File: src/rtl/vector_addition_seq.sv
// Sequential float32 vector add/subtract. LANES adders are time-multiplexed
// over NCHUNK cycles; start/busy/done handshake with back-to-back issue.

// Combinational IEEE-754 single-precision adder, round-to-nearest-even,
// subnormal inputs/outputs supported, NaN results returned as quiet 7FC00000.
module FloatingAddition (
  input  logic [31:0] a_i,
  input  logic [31:0] b_i,
  output logic [31:0] sum_o
);
  logic        a_nan, b_nan, a_inf, b_inf;
  logic        swap;
  logic [31:0] x, y;
  logic [7:0]  ex, ey, d;
  logic [26:0] mx, my, my_sh, m;
  logic [27:0] sum28;
  logic [4:0]  lz;
  logic [9:0]  e, sh;
  logic        inc;
  logic [24:0] m25;
  logic [31:0] res;

  // Align, add/subtract magnitudes, normalise, round, then override specials
  always_comb begin
    a_nan = (&a_i[30:23]) && (|a_i[22:0]);
    b_nan = (&b_i[30:23]) && (|b_i[22:0]);
    a_inf = (&a_i[30:23]) && !(|a_i[22:0]);
    b_inf = (&b_i[30:23]) && !(|b_i[22:0]);

    // x always carries the larger magnitude, so the difference is never negative
    swap = b_i[30:0] > a_i[30:0];
    x    = swap ? b_i : a_i;
    y    = swap ? a_i : b_i;
    ex   = (x[30:23] == 8'd0) ? 8'd1 : x[30:23];
    ey   = (y[30:23] == 8'd0) ? 8'd1 : y[30:23];
    mx   = {|x[30:23], x[22:0], 3'b000};
    my   = {|y[30:23], y[22:0], 3'b000};
    d    = ex - ey;

    // Bits shifted past the guard/round positions fold into the sticky bit
    if (d >= 8'd27) begin
      my_sh = {26'd0, |my};
    end else begin
      my_sh = (my >> d) | {26'd0, |(my & ((27'd1 << d) - 27'd1))};
    end

    if (x[31] == y[31]) sum28 = {1'b0, mx} + {1'b0, my_sh};
    else                sum28 = {1'b0, mx} - {1'b0, my_sh};

    e  = {2'b00, ex};
    lz = '0;
    sh = '0;
    if (sum28[27]) begin
      m = sum28[27:1] | {26'd0, sum28[0]};
      e = e + 10'd1;
    end else begin
      m  = sum28[26:0];
      lz = 5'd27;
      for (int unsigned i = 0; i < 27; i++) begin
        if (m[i]) lz = 5'(26 - i);
      end
      // Left shift stops at the minimum exponent, leaving a subnormal
      sh = ({5'd0, lz} < (e - 10'd1)) ? {5'd0, lz} : (e - 10'd1);
      m  = m << sh;
      e  = e - sh;
      if (!m[26]) e = 10'd0;
    end

    inc = m[2] & (m[1] | m[0] | m[3]);
    m25 = {1'b0, m[26:3]} + {24'd0, inc};
    if (m25[24]) begin
      e   = e + 10'd1;
      m25 = m25 >> 1;
    end else if ((e == 10'd0) && m25[23]) begin
      e = 10'd1;
    end

    if (e >= 10'd255)        res = {x[31], 8'hFF, 23'd0};
    else if (m25 == 25'd0)   res = (x[31] == y[31]) ? {x[31], 31'd0} : 32'd0;
    else                     res = {x[31], e[7:0], m25[22:0]};

    if (a_nan || b_nan || (a_inf && b_inf && (a_i[31] != b_i[31]))) res = 32'h7FC0_0000;
    else if (a_inf)                                                  res = a_i;
    else if (b_inf)                                                  res = b_i;

    sum_o = res;
  end
endmodule

module vector_addition_seq #(
  parameter int VLEN  = 4,
  parameter int LANES = 2
) (
  input  logic              clk,
  input  logic              rst,
  input  logic              start,
  input  logic              sub,
  input  logic [32*VLEN-1:0] A,
  input  logic [32*VLEN-1:0] B,
  output logic              busy,
  output logic              done,
  output logic [32*VLEN-1:0] result
);
  localparam int NCHUNK = (VLEN + LANES - 1) / LANES;
  localparam int KW     = (NCHUNK > 1) ? $clog2(NCHUNK) : 1;

  typedef enum logic [1:0] {IDLE, RUN, DONE} state_t;

  state_t               state_q, state_d;
  logic [KW-1:0]        k_q, k_d;
  logic [32*VLEN-1:0]   a_q, a_d, b_q, b_d, result_q, result_d;
  logic                 sub_q, sub_d;
  logic [32*LANES-1:0]  lane_a, lane_b, lane_sum;

  // Route the current chunk's latched operands onto the lanes; tail lanes idle at zero
  always_comb begin
    lane_a = '0;
    lane_b = '0;
    for (int unsigned i = 0; i < VLEN; i++) begin
      if (k_q == KW'(i / LANES)) begin
        lane_a[32*(i % LANES) +: 32] = a_q[32*i +: 32];
        lane_b[32*(i % LANES) +: 32] = b_q[32*i +: 32] ^ {sub_q, 31'd0};
      end
    end
  end

  for (genvar j = 0; j < LANES; j++) begin : g_lane
    FloatingAddition u_add (
      .a_i   (lane_a[32*j +: 32]),
      .b_i   (lane_b[32*j +: 32]),
      .sum_o (lane_sum[32*j +: 32])
    );
  end

  // Next-state, chunk counter, operand capture and result write-back
  always_comb begin
    state_d  = state_q;
    k_d      = k_q;
    a_d      = a_q;
    b_d      = b_q;
    sub_d    = sub_q;
    result_d = result_q;
    case (state_q)
      IDLE, DONE: begin
        state_d = IDLE;
        if (start) begin
          a_d     = A;
          b_d     = B;
          sub_d   = sub;
          k_d     = '0;
          state_d = RUN;
        end
      end
      RUN: begin
        for (int unsigned i = 0; i < VLEN; i++) begin
          if (k_q == KW'(i / LANES)) result_d[32*i +: 32] = lane_sum[32*(i % LANES) +: 32];
        end
        if (k_q == KW'(NCHUNK - 1)) state_d = DONE;
        else                        k_d     = k_q + KW'(1);
      end
      default: state_d = IDLE;
    endcase
  end

  // State and datapath registers with synchronous reset
  always_ff @(posedge clk) begin
    if (rst) begin
      state_q  <= IDLE;
      k_q      <= '0;
      a_q      <= '0;
      b_q      <= '0;
      sub_q    <= 1'b0;
      result_q <= '0;
    end else begin
      state_q  <= state_d;
      k_q      <= k_d;
      a_q      <= a_d;
      b_q      <= b_d;
      sub_q    <= sub_d;
      result_q <= result_d;
    end
  end

  assign busy   = (state_q == RUN);
  assign done   = (state_q == DONE);
  assign result = result_q;
endmodule
File: config.mk
export PLATFORM = ihp-sg13g2
export DESIGN_NAME = vector_addition_seq
export DESIGN_NICKNAME = d
export VERILOG_FILES = /design/src/rtl/vector_addition_seq.sv
export SDC_FILE = /design/constraint.sdc
export NUM_CORES = 2
export LEC_CHECK = 0
export ABC_AREA = 1
export BUFFER_PORTS_ARGS = -buffer_cell sg13g2_buf_2
export CORE_UTILIZATION = 45
export CTS_CLUSTER_DIAMETER = 80
export DETAILED_ROUTE_END_ITERATION = 12
export PLACE_DENSITY_LB_ADDON = 0.2
export SLEW_MARGIN = 25
export SYNTH_ARGS = -nofsm -noshare
export SYNTH_HDL_FRONTEND = slang
export SYNTH_SLANG_ARGS = --single-unit
File: constraint.sdc
create_clock -name clk -period 9.1 [get_ports clk]
set_input_delay 1.82 -clock clk [delete_from_list [all_inputs] [get_ports clk]]
set_output_delay 1.82 -clock clk [all_outputs]
set_load 0.005 [all_outputs]
==> impl_metrics.toml <==
[global_routing]
grt_pass1_wl_mm = 272
overflow = 0
initial_antenna_violation_count = 0
grt_start_max_net_pins = 9
global_route.usage.total_pct = 12.3
first_global_vias = 42400

[logic_synthesis]
post_synth_xor_area_fraction_pct = 2.21
synth-warning-count = 1
area_contributors_post_synth = "sg13g2_dfrbpq_1, sg13g2_nand2_1, sg13g2_o21ai_1"
synth_area_per_cell_sq_um = 12.2
combinational_family_with_the_most_area_after_synthesis = "simple AND/OR/NAND/NOR gates"
post-synth-top-count-cell = "sg13g2_nand2_1"
synth_top_area_share_pct = 27.1
synthesized_area_fraction_occupied_by_ao_oa_aoi_and_oai_cells_pct = 19.8
synth.cell_area_sq_um = 70100
post_synth_num_cell_types = 43
synth-seq-area-share_pct = 27.1
post_synth_and_or_nand_nor_area_fraction_pct = 32.2
synthFlopType = "sg13g2_dfrbpq_1"
synth_commonest_cells = "sg13g2_nand2_1, sg13g2_o21ai_1, sg13g2_inv_1"
ys_seq_elements = 388
synthCells = 5758
synth.area.mux_share_pct = 0.528
post-synth-top-area-cell = "sg13g2_dfrbpq_1"

[floorplan]
rows = 104
floorplan.initialDensity_pct = 45.3
fp.dieArea_sq_um = 185000
die_width_microns = 430
pin_count = 390
die_y_microns = 430
core_region_area_sq_um = 155000
n_taps = 0

[sta]
slew_headroom_pct = 78.0
final_critical_path_setup_slack_ps = -283
layout_worst_path_cycle_share_pct = 103
timing_hold_violations_final = 0
timing_max_transition_violations_final = 0
pins_over_their_fanout_limit = 0
clock.fmax_ghz = 0.107
min_period_ps = 9380
fin_setup_tns_ps = -27150
report.final.setup_viol = 126
skew_ps = 25.5
worst_pin_slew_ps = 551
holdWs_ps = 285
setup_repair_after_global_routing_missed_its_margin = "true"

[clock_network]
cts-buffers-inserted = 63
tritoncts = "built"
worst_skew_pair.late_latency_ps = 320
root_buffer_master = "sg13g2_buf_16"
cts_hold_buf = 0
cts_num_sinks = 388
htree_levels = 3
clockBufferDepth = 3
cts.reportedPaths.clkPinSlew_ps = 30

[pwr]
vdd_ir_drop_max_mv = 14.6
total_power_w = 0.0132
pwr-share-comb_pct = 67.6
internal_power_w = 0.00733
seq_power_share_pct = 19.5
p_switching_w = 0.00585
pwr-share-clk_pct = 12.9
p_per_area_nw_per_um2 = 154
total_leakage_power_nw = 4740
power.share.switching_pct = 44.4

[hold_path]
worst_hold_path_type = "reg2reg"

[detailed_routing]
detail-route-antenna-nets = 0
dr_total_vias = 42100
routed_wl_mm = 179
route.detailed.drc = 0
drt-initial-drc-count = 2258
routed_via_density = 5.42
routed_wire_length_per_instance_microns = 23.1
drt_pass1_iterations = 5

[worst_setup_path]
critical_path.slowest_cell = "sg13g2_nand3_1"
timing_worst_setup_path_type = "reg2reg"
endpoint_kind = "register"
critical_path.most_common_cell = "sg13g2_nand2_2"
timing.critical_path.fanout_max = 8
critPathRequiredTime_ps = 9270
timing.critical_path.buf_inv = 22
critical_path_arrival_ps = 9560
startpoint_type = "register"
crit_family = "simple AND/OR/NAND/NOR gates"
timing.critical_path.slowest_cell_delay_ps = 200

[place]
port_buffers = 389
post-dp-hpwl_mm = 153
gpl.final_weighted_congestion = 0.587

[status]
violations = "negative setup slack"
status = "complete, but fails checks"

[final_layout]
areaGrowthSynthToFinish_pct = 21.9
layout.nets = 8020
share_of_post_route_cells_with_drive_strength_above_1_pct = 19.1
antenna_cells = 0
postLayoutCoreUtil_pct = 55.2

[run]
drv_cap = 0
==> tightest hold or removal path: stages (launching register included) <==
cell             delay (ps)
sg13g2_dfrbpq_1         170
sg13g2_inv_1             30
sg13g2_a21oi_1           50
==> cell type report <==
cell class,count,area [sq um]
fill,9416,69400
multi-input combinational,4195,39300
sequential,388,19000
timing repair buffer,1981,16700
inverter,743,4350
clock buffer,72,3240
tie,388,2820
clock inverter,4,27.2
==> worst paths after layout <==
path | endpoint | slack, ps | depth (start not counted) | start
min | b_q[88]$_SDFFE_PP0P_ | 280 | 2 | b_q[88]$_SDFFE_PP0P_
min reg2reg | b_q[88]$_SDFFE_PP0P_ | 280 | 2 | b_q[88]$_SDFFE_PP0P_
max | result[79]$_SDFFE_PP0P_ | -280 | 110 | k_q$_SDFFE_PP0P_
max reg2reg | result[79]$_SDFFE_PP0P_ | -280 | 110 | k_q$_SDFFE_PP0P_
==> state kept, by name, indices dropped and copies added (netlist names) <==
name / count
a_q: 128
b_q: 128
result: 128
state_q: 2
k_q: 1
sub_q: 1
==> layout by cell type (no fill, tap or decap), types with 60 or more instances in the layout <==
cell type	count
sg13g2_buf_16	78
sg13g2_buf_8	60
sg13g2_nor2_1	434
sg13g2_nand2_2	370
sg13g2_buf_2	495
sg13g2_nand2b_1	120
sg13g2_nand3_1	333
sg13g2_inv_2	65
sg13g2_tiehi	388
sg13g2_a22oi_1	70
sg13g2_nand2_1	854
sg13g2_a21oi_1	519
sg13g2_nor2b_1	68
sg13g2_dfrbpq_1	388
sg13g2_nor2_2	123
sg13g2_buf_1	1387
sg13g2_a21oi_2	91
sg13g2_o21ai_1	728
sg13g2_inv_1	658
sg13g2_nand4_1	60
sg13g2_xnor2_1	78
==> through the flow <==
stage | cell area (sq um) | worst slack, ps | std cells
after global placement | 79400 | -421 | 7517
after detailed placement | 79400 | -620 | 7517
after CTS | 83800 | -90.3 | 7672
after floorplan | 72900 | 277 | 6145
final | 85500 | -283 | 7771
after global routing | 85500 | -1120 | 7771
==> cell families (layout without fill, tap and decap cells) <==
logic type                count (synthesis)  count (layout)
buffers and inverters                  1174            2800
DFF                                     388             388
muxes                                    20              20
other                                     1             388
AOI/OAI and AO/OA                      1462            1462
xor gates and xnor gates                107             107
and+or+nand+nor                        2606            2606
==> layer usage <==
| layer | share of wire, % | routed length, microns | track usage (%) |
|---|---|---|---|
| Metal5 | 0.15 | 263 | 0.0425 |
| Metal2 | 46 | 83400 | 26.4 |
| Metal3 | 49 | 88400 | 22.3 |
| Metal4 | 4.1 | 7330 | 0.506 |
==> power by group through the flow <==
stage / Sequential, W / Clock [W] / Combinational [W]
floorplan: 0.00257 / 0 / 0.00573
global placement: 0.00259 / 0 / 0.00835
detailed placement: 0.00259 / 0 / 0.00843
CTS: 0.00257 / 0.00171 / 0.00858
global route: 0.00258 / 0.00177 / 0.00990
finish: 0.00257 / 0.00170 / 0.00891
==> repair_timing <==
item,4_1_cts,5_1_grt
setup buffers,79,110
pin swaps,67,134
gates resized for setup,111,168
cloned,0,0
endpoints found under the hold margin,0,0
setup endpoints to repair,127,128
Power figures use the tool's default switching activity.
